<file path="src/rtl/imem_port_arbiter.sv">
// Two-requester arbiter for the single combinational instruction-ROM read port.
// DS has priority; a saturating wait counter forces an IF grant after MAX_WAIT losses.
module imem_port_arbiter #(
   parameter int BITS     = 32,
   parameter int WIDTH    = 32,
   parameter int DEPTH    = 8192,
   parameter int MAX_WAIT = 4
) (
   input  logic             clk,
   input  logic             rst_n,
   input  logic             if_req,
   input  logic [BITS-1:0]  if_addr,
   output logic             if_gnt,
   output logic             if_rvalid,
   output logic [WIDTH-1:0] if_rdata,
   output logic             if_err,
   input  logic             ds_req,
   input  logic [BITS-1:0]  ds_addr,
   output logic             ds_gnt,
   output logic             ds_rvalid,
   output logic [WIDTH-1:0] ds_rdata,
   output logic             ds_err,
   output logic [BITS-1:0]  mem_addr,
   input  logic [WIDTH-1:0] mem_dout
);

   localparam int CW = $clog2(MAX_WAIT + 1);
   localparam logic [CW-1:0]   WAIT_MAX  = CW'(MAX_WAIT);
   localparam logic [BITS-1:0] DEPTH_LIM = BITS'(DEPTH);

   typedef enum logic {OWN_IF = 1'b0, OWN_DS = 1'b1} owner_t;

   logic [CW-1:0]   wait_cnt;
   logic            force_if;
   logic            any_gnt_p0;
   logic [BITS-1:0] addr_p0;
   logic            err_p0;
   owner_t          owner_p1;
   logic            err_p1;
   logic            vld_p1;

   function automatic logic addr_fault(input logic [BITS-1:0] addr);
      logic [BITS-1:0] word_idx;
      word_idx = {2'b00, addr[BITS-1:2]};
      return (addr[1:0] != 2'b00) || (word_idx >= DEPTH_LIM);
   endfunction

   // Stage p0: combinational arbitration; grants are held low while in reset
   always_comb begin
      force_if   = (wait_cnt == WAIT_MAX);
      ds_gnt     = rst_n & ds_req & ~force_if;
      if_gnt     = rst_n & if_req & (~ds_req | force_if);
      any_gnt_p0 = if_gnt | ds_gnt;
      addr_p0    = if_gnt ? if_addr : ds_addr;
      err_p0     = addr_fault(addr_p0);
   end

   always_ff @(posedge clk or negedge rst_n) begin
      if (!rst_n) begin
         wait_cnt <= '0;
      end else if (!if_req || if_gnt) begin
         wait_cnt <= '0;
      end else if (wait_cnt != WAIT_MAX) begin
         wait_cnt <= wait_cnt + 1'b1;
      end
   end

   // Stage p1: granted address drives the ROM, response returns next cycle
   always_ff @(posedge clk or negedge rst_n) begin
      if (!rst_n) begin
         mem_addr <= '0;
         owner_p1 <= OWN_IF;
         err_p1   <= 1'b0;
         vld_p1   <= 1'b0;
      end else begin
         vld_p1 <= any_gnt_p0;
         if (any_gnt_p0) begin
            mem_addr <= addr_p0;
            owner_p1 <= if_gnt ? OWN_IF : OWN_DS;
            err_p1   <= err_p0;
         end
      end
   end

   always_comb begin
      if_rvalid = vld_p1 && (owner_p1 == OWN_IF);
      ds_rvalid = vld_p1 && (owner_p1 == OWN_DS);
      if_err    = if_rvalid & err_p1;
      ds_err    = ds_rvalid & err_p1;
      if_rdata  = (if_rvalid && !err_p1) ? mem_dout : '0;
      ds_rdata  = (ds_rvalid && !err_p1) ? mem_dout : '0;
   end

endmodule

</file>
<file path="config.mk">
export PLATFORM = asap7
export DESIGN_NAME = imem_port_arbiter
export DESIGN_NICKNAME = d
export VERILOG_FILES = /design/src/rtl/imem_port_arbiter.sv
export SDC_FILE = /design/constraint.sdc
export NUM_CORES = 1
export LEC_CHECK = 0
export BUFFER_PORTS_ARGS = -buffer_cell BUFx2_ASAP7_75t_R
export CORE_ASPECT_RATIO = 1.75
export CORE_MARGIN = 1
export CORE_UTILIZATION = 39
export CORNER = WC
export DETAILED_ROUTE_END_ITERATION = 8
export GPL_TIMING_DRIVEN = 1
export PLACE_DENSITY = 0.89
export SLEW_MARGIN = 0
export SYNTH_ARGS = -nofsm -noshare
export SYNTH_HDL_FRONTEND = slang
export SYNTH_SLANG_ARGS = --single-unit
</file>
<file path="constraint.sdc">
# times in ps, capacitances in fF
create_clock -name clk -period 380 [get_ports clk]
set_input_delay 57 -clock clk [delete_from_list [all_inputs] [get_ports clk]]
set_output_delay 57 -clock clk [all_outputs]
set_load 2 [all_outputs]
</file>
<file path="asap7_excerpts/config.mk">
# From asap7/config.mk (excerpt)
# The design's config.mk overrides what is set with ?=.
export DONT_USE_CELLS          = *x1p*_ASAP7* *xp*_ASAP7*
export DONT_USE_CELLS          += SDF* ICG*
export IO_PLACER_H             ?= M4
export IO_PLACER_V             ?= M5
export MIN_ROUTING_LAYER       ?= M2
export MIN_CLK_ROUTING_LAYER   ?= M4
export MAX_ROUTING_LAYER       ?= M7
</file>
<file path="asap7_excerpts/tech.lef">
# From asap7/lef/asap7_tech_1x_201209.lef (excerpt)
LAYER M1
  TYPE ROUTING ;
  DIRECTION VERTICAL ;
  PITCH 0.036 ;
  WIDTH 0.018 ;
END M1
LAYER M2
  TYPE ROUTING ;
  DIRECTION HORIZONTAL ;
  WIDTH 0.018 ;
  PITCH 0.045 0.036 ;
END M2
LAYER M3
  TYPE ROUTING ;
  DIRECTION VERTICAL ;
  PITCH 0.036 ;
  WIDTH 0.018 ;
END M3
LAYER M4
  TYPE ROUTING ;
  DIRECTION HORIZONTAL ;
  PITCH 0.048 ;
  WIDTH 0.024 ;
END M4
LAYER M5
  TYPE ROUTING ;
  DIRECTION VERTICAL ;
  PITCH 0.048 ;
  WIDTH 0.024 ;
END M5
LAYER M6
  TYPE ROUTING ;
  DIRECTION HORIZONTAL ;
  PITCH 0.064 ;
  WIDTH 0.032 ;
END M6
LAYER M7
  TYPE ROUTING ;
  DIRECTION VERTICAL ;
  PITCH 0.064 ;
  WIDTH 0.032 ;
  TYPE ROUTING ;
  DIRECTION VERTICAL ;
END M7
# From asap7/lef/asap7sc7p5t_28_R_1x_220121a.lef (excerpt)
SITE asap7sc7p5t
  CLASS CORE ;
  SIZE 0.054 BY 0.270 ;
END asap7sc7p5t
</file>
<file path="asap7_excerpts/setRC.tcl">
# From asap7/setRC.tcl (excerpt)
# kohm/um and fF/um, for estimates until the routed wires are extracted.
set_layer_rc -layer M2 -resistance 4.62311E-02 -capacitance 1.84542E-01
set_layer_rc -layer M3 -resistance 3.63251E-02 -capacitance 1.53955E-01
set_layer_rc -layer M4 -resistance 2.03083E-02 -capacitance 1.89434E-01
set_layer_rc -layer M5 -resistance 1.93005E-02 -capacitance 1.71593E-01
set_layer_rc -layer M6 -resistance 1.18619E-02 -capacitance 1.76146E-01
set_layer_rc -layer M7 -resistance 1.25311E-02 -capacitance 1.47030E-01
set_wire_rc -signal -resistance 3.23151E-02 -capacitance 1.73323E-01
set_wire_rc -clock -resistance 5.13971E-02 -capacitance 1.44549E-01
</file>
<file path="asap7_excerpts/cells.lib">
/* An excerpt, not the whole library; the values are those that the flow read. Cells: for some kinds
   of gate, the type with the most instances after synthesis of run 1. Some cells of the worst setup
   path after layout of run 1 are included. Some of that path's arcs have their delay table, with
   only the index points near the path's slews and loads. Units and nominal conditions, the same in
   each file, are given once. Other cells, attributes and tables are omitted. */
/* asap7/lib/NLDM/asap7sc7p5t_AO_RVT_SS_nldm_211120.lib.gz */
library (asap7sc7p5t_AO_RVT_SS_nldm_211120) {
  delay_model : table_lookup;
  capacitive_load_unit (1,ff);
  leakage_power_unit : "1pW";
  time_unit : "1ps";
  voltage_unit : "1V";
  nom_temperature : 100;
  nom_voltage : 0.63;
  operating_conditions (PVT_0P63V_100C) {
    process : 1;
    temperature : 100;
    voltage : 0.63;
  }
  cell (AO21x1_ASAP7_75t_R) {
    area : 0.08748;
    leakage_power () {
      value : 1595.57;
    }
    pin (Y) {
      direction : output;
      function : "(A1 * A2) + (B)";
    }
    pin (A1) {
      direction : input;
      capacitance : 0.514506;
    }
    pin (A2) {
      direction : input;
      capacitance : 0.528252;
    }
    pin (B) {
      direction : input;
      capacitance : 0.529141;
    }
  }
}
/* asap7/lib/NLDM/asap7sc7p5t_INVBUF_RVT_SS_nldm_220122.lib.gz */
library (asap7sc7p5t_INVBUF_RVT_SS_nldm_211120) {
  lu_table_template (delay_template_7x7_x1) {
    variable_1 : input_net_transition;
    variable_2 : total_output_net_capacitance;
  }
  cell (BUFx3_ASAP7_75t_R) {
    area : 0.08748;
    pin (Y) {
      direction : output;
      function : "A";
      timing () {
        related_pin : "A";
        timing_sense : positive_unate;
        timing_type : combinational;
        cell_rise (delay_template_7x7_x1) {
          index_1 ("20, 40");
          index_2 ("1.44, 2.88, 5.76, 11.52, 23.04");
          values ( \
            "27.1431, 30.8771, 37.5719, 50.2205, 75.0318", \
            "33.8486, 37.6256, 44.2903, 56.9299, 81.7746" \
          );
        }
      }
    }
    pin (A) {
      direction : input;
      capacitance : 0.587707;
    }
  }
  cell (INVx1_ASAP7_75t_R) {
    area : 0.04374;
    leakage_power () {
      value : 707.158;
    }
    pin (Y) {
      direction : output;
      function : "!A";
    }
    pin (A) {
      direction : input;
      capacitance : 0.578766;
    }
  }
}
/* asap7/lib/NLDM/asap7sc7p5t_SEQ_RVT_SS_nldm_220123.lib */
library (asap7sc7p5t_SEQ_RVT_SS_nldm_220123) {
  lu_table_template (delay_template_7x7) {
    variable_1 : input_net_transition;
    variable_2 : total_output_net_capacitance;
  }
  cell (DFFASRHQNx1_ASAP7_75t_R) {
    area : 0.37908;
    leakage_power () {
      value : 4004.39;
    }
    pin (QN) {
      direction : output;
      function : "IQN";
      timing () {
        related_pin : "CLK";
        timing_sense : non_unate;
        timing_type : rising_edge;
        cell_fall (delay_template_7x7) {
          index_1 ("20, 40, 80");
          index_2 ("1.44, 2.88");
          values ( \
            "95.2297, 109.433", \
            "102.134, 116.347", \
            "113.186, 127.4" \
          );
        }
      }
    }
    pin (CLK) {
      direction : input;
      capacitance : 0.433982;
    }
    pin (D) {
      direction : input;
      capacitance : 0.527811;
    }
    pin (RESETN) {
      direction : input;
      capacitance : 0.704025;
    }
    pin (SETN) {
      direction : input;
      capacitance : 1.02641;
    }
    ff (IQN,IQNN) {
      clear : "!SETN";
      clocked_on : "CLK";
      next_state : "!D";
      preset : "!RESETN";
    }
  }
}
/* asap7/lib/NLDM/asap7sc7p5t_SIMPLE_RVT_SS_nldm_211120.lib.gz */
library (asap7sc7p5t_SIMPLE_RVT_SS_nldm_211120) {
  lu_table_template (delay_template_7x7_x1) {
    variable_1 : input_net_transition;
    variable_2 : total_output_net_capacitance;
  }
  cell (AND3x1_ASAP7_75t_R) {
    area : 0.08748;
    leakage_power () {
      value : 1507.8;
    }
    pin (Y) {
      direction : output;
      function : "(A * B * C)";
      timing () {
        related_pin : "C";
        timing_sense : positive_unate;
        timing_type : combinational;
        cell_rise (delay_template_7x7_x1) {
          index_1 ("10, 20, 40");
          index_2 ("0.72, 1.44");
          values ( \
            "35.3801, 41.2775", \
            "37.4584, 43.3285", \
            "41.2338, 47.1267" \
          );
        }
      }
    }
    pin (A) {
      direction : input;
      capacitance : 0.548668;
    }
    pin (B) {
      direction : input;
      capacitance : 0.511133;
    }
    pin (C) {
      direction : input;
      capacitance : 0.510343;
    }
  }
  cell (NOR2x2_ASAP7_75t_R) {
    area : 0.1458;
    pin (Y) {
      direction : output;
      function : "(!A * !B)";
      timing () {
        related_pin : "A";
        timing_sense : negative_unate;
        timing_type : combinational;
        cell_rise (delay_template_7x7_x1) {
          index_1 ("10, 20");
          index_2 ("2.88, 5.76");
          values ( \
            "20.1236, 29.3845", \
            "22.9273, 32.2233" \
          );
        }
      }
    }
    pin (A) {
      direction : input;
      capacitance : 1.81013;
    }
    pin (B) {
      direction : input;
      capacitance : 1.92722;
    }
  }
}
</file>
# The excerpt's cells in the synthesized netlist of run 1
synth_cell_usage:
  columns: ["cell", "n", "area_um2"]
  rows:
  - ["AND3x1", 55, 4.811]
  - ["INVx1", 41, 1.793]
  - ["AO21x1", 40, 3.499]
  - ["DFFASRHQNx1", 38, 14.405]
  - ["BUFx3", 3, 0.262]
  - ["other types (19)", 116, 12.014]
  - ["total", 293, 36.785]

# Worst setup path after layout of run 1, arc by arc
# Loads are pin plus wire capacitance. Wire resistance can move a delay away from a plain table lookup.
layout_launch:
  kind: "reg2out"
  launch_clk_at_ps: 79.8
layout_path_arcs:
  columns: ["cell", "pins", "edges", "wire_delay_in_ps", "in_slew_ps", "fanout", "load_fF", "arc_delay_ps", "t_out_ps"]
  rows:
  - ["DFFASRHQNx1", "CLK -> QN", "rise -> fall", 0.0, 33.4, 3, 2.40, 109.3, 189.1]
  - ["BUFx6f", "A -> Y", "fall -> fall", 0.2, 55.8, 3, 3.23, 40.0, 229.2]
  - ["NOR2x2", "A -> Y", "fall -> rise", 0.5, 14.6, 3, 3.18, 22.3, 252.0]
  - ["BUFx3", "A -> Y", "rise -> rise", 0.2, 31.3, 8, 6.07, 41.8, 294.1]
  - ["AND3x1", "C -> Y", "rise -> rise", 0.5, 35.8, 1, 0.83, 41.4, 335.9]
  - ["BUFx3", "A -> Y", "rise -> rise", 0.1, 23.6, 1, 2.37, 30.7, 366.7]
layout_path_end:
  arrival_ps: 366.9
  required_ps: 323.0
  slack_ps: -43.9

==> summary.md, run 1 <==
| Metric | Value |
|---|---|
| Total area of multi-input combinational cells | approximately 19 um^2 |
| Unrepaired setup endpoints after global routing | yes |
| Vias in the first global route | about 3.9k |
| Detailed-routing iteration count for the pre-antenna-repair pass | 4 |
| Latest clock arrival within the worst-skew pair | approximately 80 ps |
| Cell with the largest stage delay on the worst path | DFFASRHQNx1 |
| Unique masters post-synth | 24 |
| VDD IR-drop max | approximately 1.5 mV |
| Total CTS buffers | 5 |
| Synthesis-stage register bit count | 38 |
| Post-synthesis to final-layout area growth | 69.6% |
| Setup total negative slack | -2655 ps |
| CTS root buf | BUFx4 |
| Fraction of final layout cells sized beyond drive strength 1 | ~60% |
| Violated checks | negative setup slack |
| Total grt overflow | 0 |
| Hold_buf cts | 0 |
| ANT cells | 0 |
| H-tree Lvls | 2 |
| Gr usage total | about 11% |
| HPWL after detailed placement | between 900 and 1000 um |
| Fin Clk Skew | around 4.4 ps |
| Slew at the pin with the worst max-slew slack | 104 ps |
| Die height | approximately 15 um |
| Critical path cell sequence | BUFx6f, NOR2x2, BUFx3, AND3x1, BUFx3 |
| Pin count of the biggest net entering global routing | 42 |
| NumNets Final | ~660 |
| WS Path Type | reg -> out |
| CTS tree | built |
| Cell row count | 47 |
| Reported max-cap violation count | 0 |
| Worst-path maximum fanout | 8 |
| Outcome | complete, but fails checks |
| Slew headroom | 67.4% |
| Slowest Stage Delay on Critical Path | between 100 and 150 ps |
| Core area | 92.5 um^2 |
| Avg Inst Size Synth | 0.126 um^2 |
| Fraction of synthesis flops using an asynchronous set or reset pin | 100% |
| Synth Instances | just under 300 |
| Final hold violation count | 0 |
| Power density over cell area | approximately 4300 nW/um^2 |
| Sequential cell area in the final layout | between 10 and 15 um^2 |
| Port buffer count | roughly 200 |
| Crit share post-route | 112% |
| Worst-path clk slew | around 33 ps |
| Die footprint | approximately 140 um^2 |
| Number of warning messages in the yosys log | 1 |
| Global-route wire length before repair | 1940 um |
| Number of buffers and inverters on the critical path | 3 |
| Post-layout minimum cycle time | 424 ps |
| Sequential share of the synthesized area | between 30% and 40% |
| Final setup viols | 98 |
| Filler cell count | 444 |
| Vias per cell | approximately 6.3 |
| Final count of pins violating max slew | 0 |
| Residual antenna-violating net count after detailed routing | 0 |
| Mean routed wirelength per cell | approximately 2.0 um |
| Cell area after synthesis | between 30 and 40 um^2 |
| 1st-iter DRT viols | 65 |
| Final routed DRC violation total | 0 |
| Post-Route WL | 1320 um |
| Count of placed standard cells in the final layout, fillers left out | roughly 660 |
| I/O pin total | approximately 200 |
| Path type of the worst min-delay path | in -> async |
| Cell class contributing the biggest share of worst-path delay | buffers and inverters |
| Sort of element at the start of the critical path | flip-flop |
| Count of clock tree sinks | 38 |
| Most frequently used flop master after synthesis | DFFASRHQNx1 |
| Leakage | between 800 and 900 nW |
| Worst EP arrival | between 300 and 400 ps |
| Critical path's most frequent cell | BUFx3 |
| RePlAce Congestion | about 0.59 |
| Die Wd | around 9.3 um |
| Initial core utilization | 39.8% |
| Cell count after placement | ~600 |
| Number of vias after detailed routing | 4128 |
| Crit. End Element | output pin |
| Final worst setup slack | -43.9 ps |
| Longest Clk Path Bufs | 2 |
| F_max | approximately 2400 MHz |
| Required @ worst endpoint | approximately 320 ps |
[worst paths after layout]
check | slack (ps) | endpoint | start | depth (start not counted)
setup / recovery | -44 | ds_rdata[17] | owner_p1 | 5
hold / removal | 6 | mem_addr[16] | rst_n | 2
setup reg to reg | -17 | mem_addr[21] | wait_cnt[2] | 8
hold reg to reg | 111 | mem_addr[14] | mem_addr[14] | 2
max in group asynchronous | 333 | mem_addr[28] | rst_n | 2
min in group clk | 13 | mem_addr[10] | ds_addr[10] | 2
[report_power, final]
| group | total, mW | internal [mW] | switching [mW] | leakage [nW] |
|---|---|---|---|---|
| registers | 0.0920 | 0.0880 | 0.00391 | 88.3 |
| clock network | 0.0654 | 0.0358 | 0.0296 | 16.7 |
| logic | 0.108 | 0.0573 | 0.0501 | 788 |
| total | 0.266 | 0.181 | 0.0836 | 893 |
[kinds of logic (layout without fill, tap and decap cells)]
kind of cell	Yosys count	after routing	synth area share (%)
xor gates and xnor gates	1	1	0.436
buffers and inverters	65	297	10.4
other	1	38	0.119
AOI/OAI and AO/OA	60	60	18.7
and+or+nand+nor	128	128	31.2
DFF	38	38	39.2
[synthesized netlist by cell type, types with 2 or more instances]
cell | count | area share [%]
AO21x1 | 40 | 9.5
OA31x2 | 2 | 1.2
BUFx6f | 3 | 1.2
INVx1 | 41 | 4.9
OR5x1 | 3 | 0.95
AND2x2 | 54 | 13
OR3x1 | 3 | 0.71
BUFx2 | 17 | 3.4
DFFASRHQNx1 | 38 | 39
AO222x2 | 13 | 6.2
BUFx3 | 3 | 0.71
OR4x1 | 7 | 1.9
OA21x2 | 3 | 0.83
NAND2x1 | 2 | 0.48
AND3x1 | 55 | 13
[worst reg2reg max path, stage by stage (launching register included)]
cell and delay, ps:
DFFASRHQNx1 102, BUFx3 41, OA31x2 42, BUFx6f 29
OAI21x1 34, BUFx6f 41, BUFx12f 26, AND2x2 31
AO21x1 25
[layer usage]
| metal | wire, um | track usage [%] | share of wire [%] |
|---|---|---|---|
| M2 | 380 | 20.2 | 29 |
| M3 | 680 | 23.5 | 51 |
| M4 | 182 | 5.31 | 14 |
| M5 | 78 | 4.16 | 5.9 |
| M6 | 0 | 0 | 0 |
| M7 | 0 | 0 | 0 |
[through the flow]
stage | total power, mW | area, um^2 | hold slack [ps] | utilization, % | setup WS (ps)
final | 0.266 | 62.4 | 6.30 | 67.4 | -43.9
after global routing | 0.273 | 62.4 | 3.37 | 67.4 | -52.7
after CTS | 0.256 | 60.0 | 8.69 | 64.9 | -44.4
after detailed placement | 0.184 | 55.5 | 100 | 60.0 | -4.70
after global placement | 0.182 | 55.5 | 99.2 | 60.0 | 7.48
after floorplan | 0.146 | 38.4 | 28.8 | - | 2.74
[cell type report]
| cell class | instances | area share, % |
|---|---|---|
| sequential | 38 | 23.1 |
| clock buffer | 7 | 1.47 |
| multi-input combinational | 189 | 30.8 |
| timing repair buffer | 248 | 34.4 |
| tie | 38 | 2.66 |
| tap | 94 | 4.39 |
| inverter | 42 | 3.11 |
[flip-flops by register name, indices dropped and copies added (netlist names)]
register,flops
err_p1,1
mem_addr,32
owner_p1,1
vld_p1,1
wait_cnt,3
[placed cells by master, fill, tap and decap left out, types with 2 or more instances in the layout]
cell type	count
AND3x1	54
BUFx12f	4
BUFx2	150
NAND2x2	2
INVx4	2
BUFx3	71
INVx1	39
OA31x2	2
AO222x2	13
OA21x2	3
BUFx4f	2
OR4x1	7
BUFx4	5
BUFx6f	21
AND2x4	10
AO21x1	40
BUFx10	2
OR3x1	3
AND2x2	44
OR5x1	3
TIEHIx1	38
DFFASRHQNx1	38
[repair_timing]
item / 4_1_cts / 5_1_grt
endpoints found under the setup margin: 86 / 100
resized for setup: 98 / 37
cloned: 4 / 7
setup buffers: 15 / 7
pin swaps: 15 / 3
(Power assumes the default switching activity.)
==> run 2, diff against run 1 <==
TNS_END_PERCENT = 30   (was not set)
==> summary.md, run 2 (synthesized netlist as in run 1, its figures left out) <==
| Metric | Value |
|---|---|
| Highest-count cells in the layout ignoring fill and taps | BUFx2, BUFx3, AND3x1, AND2x2 |
| Slew at the pin with the worst max-slew slack | a little over 100 ps |
| Outcome | complete, but fails checks |
| Port buffer count | ~200 |
| Final setup viols | 67 |
| CTS tree | built |
| Leading cell type in the layout, fill and taps excluded | BUFx2 |
| Unrepaired setup endpoints after global routing | yes |
| H-tree Lvls | 2 |
| WS Path Type | reg -> out |
| GR Layer Usage M4 | roughly 5% |
| ANT cells | 0 |
| Reported max-cap violation count | 0 |
| Total CTS buffers | 5 |
| Core area | roughly 93 um^2 |
| HPWL after detailed placement | between 900 and 1000 um |
| Reg-to-Reg End | mem_addr[20] |
| Latest clock arrival within the worst-skew pair | 79 ps |
| Launch point of the worst reg-to-reg path | wait_cnt[2] |
| Gr usage total | between 10% and 20% |
| Worst EP arrival | 365 ps |
| Post-layout minimum cycle time | about 420 ps |
| Final routed DRC violation total | 0 |
| 1st-iter DRT viols | 49 |
| Power density over cell area | around 4300 nW/um^2 |
| Die footprint | 139 um^2 |
| Most Crowded Layer GR | M3 |
| Post-Route WL | 1200 um |
| Cell row count | 47 |
| Violated checks | negative setup slack |
| Fraction of final layout cells sized beyond drive strength 1 | between 50% and 60% |
| Slew headroom | slightly below 70% |
| RePlAce Congestion | about 0.59 |
| F_max | ~2400 MHz |
| Worst R2R Setup Slack | approximately 1.2 ps |
| Global-route wire length before repair | 1840 um |
| Fin Clk Skew | just over 5 ps |
| Longest Clk Path Bufs | 2 |
| Sort of element at the start of the critical path | flip-flop |
| Post-synthesis to final-layout area growth | 60.0% |
| VDD IR-drop max | about 1.4 mV |
| M3 routing resource usage after global routing | 21.6% |
| Most flop-heavy register | mem_addr |
| Vias per cell | between 6 and 7 |
| Path type of the worst min-delay path | in -> async |
| Final hold violation count | 0 |
| End point of the critical path | ds_rdata[17] |
| Detailed-routing iteration count for the pre-antenna-repair pass | 4 |
| Final count of pins violating max slew | 0 |
| Worst slack after detailed placement | -4.70 ps |
| NumNets Final | 640 |
| Number of vias after detailed routing | 3847 |
| Total grt overflow | 0 |
| CTS root buf | BUFx4 |
| M2 usage | around a fifth |
| Worst reg2reg path depth | 6 |
| Fin Hold WS | between 6 and 7 ps |
| Initial core utilization | approximately two fifths |
| Max reg flops | 32 |
| Crit. End Element | output pin |
| Biggest registers after layout | mem_addr: 32 flops, wait_cnt: 3 flops |
| Critical path origin | owner_p1 |
| Required @ worst endpoint | 323 ps |
| Count of clock tree sinks | 38 |
| Pin count of the biggest net entering global routing | 42 |
| Mean routed wirelength per cell | between 1.5 and 2 um |
| Crit share post-route | 111% |
| Vias in the first global route | 3742 |
| Residual antenna-violating net count after detailed routing | 0 |
| Leakage | approximately 800 nW |
| Final worst setup slack | -42.4 ps |
| Worst-path maximum fanout | 8 |
| Worst-path clk slew | 33 ps |
| Die height | 14.8 um |
| I/O pin total | roughly 200 |
| Die Wd | approximately 9.3 um |
run 2: cell type report:
| type | instances | area (um^2) |
|---|---|---|
| tie | 38 | 1.66 |
| clock buffer | 7 | 0.919 |
| timing repair buffer | 226 | 18.5 |
| multi-input combinational | 189 | 18.7 |
| tap | 94 | 2.74 |
| inverter | 42 | 1.90 |
| fill | 488 | 33.6 |
| sequential | 38 | 14.4 |
run 2: critical path, stage by stage (launching register included):
cell and delay [ps]:
DFFASRHQNx1 109, BUFx6f 40, NOR2x2 22, BUFx3 42
AND3x1 41, BUFx3 30
run 2: metrics by stage:
step / TNS, ps / total power [mW] / area [um^2] / utilization (%) / instances
floorplan: 0 / 0.146 / 38.4 / - / 330
global placement: 0 / 0.182 / 55.5 / 60.0 / 617
detailed placement: -53.9 / 0.184 / 55.5 / 60.0 / 617
CTS: -2528 / 0.249 / 58.0 / 62.7 / 628
global route: -3275 / 0.260 / 58.9 / 63.6 / 634
finish: -2356 / 0.252 / 58.9 / 63.6 / 634
run 2: how the worst min path moves through the flow:
stage	depth (start not counted)	startpoint	to	slack, ps
2_1_floorplan	0	rst_n	err_p1	29
3_3_place_gp	2	if_req	wait_cnt[0]	99
3_5_place_dp	2	if_req	wait_cnt[1]	100
4_1_cts	2	rst_n	mem_addr[16]	9
5_1_grt	2	rst_n	mem_addr[16]	4
6_report	2	rst_n	mem_addr[16]	6
run 2: routing by layer:
| metal | up-vias | wire length (um) | share of wire [%] |
|---|---|---|---|
| M1 | 1454 | - | - |
| M2 | 1954 | 357 | 30 |
| M3 | 344 | 601 | 50 |
| M4 | 95 | 169 | 14 |
| M5 | 0 | 74 | 6.2 |
| M6 | 0 | 0 | 0 |
| M7 | - | 0 | 0 |
run 2: power breakdown:
| group | switching [mW] | internal (mW) | leakage, nW |
|---|---|---|---|
| Sequential | 0.00413 | 0.0880 | 88.3 |
| Clock | 0.0288 | 0.0358 | 16.7 |
| Combinational | 0.0457 | 0.0483 | 709 |
| Total | 0.0786 | 0.172 | 814 |
run 2: what timing repair did:
action / 4_1_cts / 5_1_grt
gates resized for setup: 76 / 14
setup buffers: 2 / 4
hold buffers: 0 / 0
setup endpoints to repair: 86 / 86
gates cloned: 2 / 2
pin swaps: 2 / 1
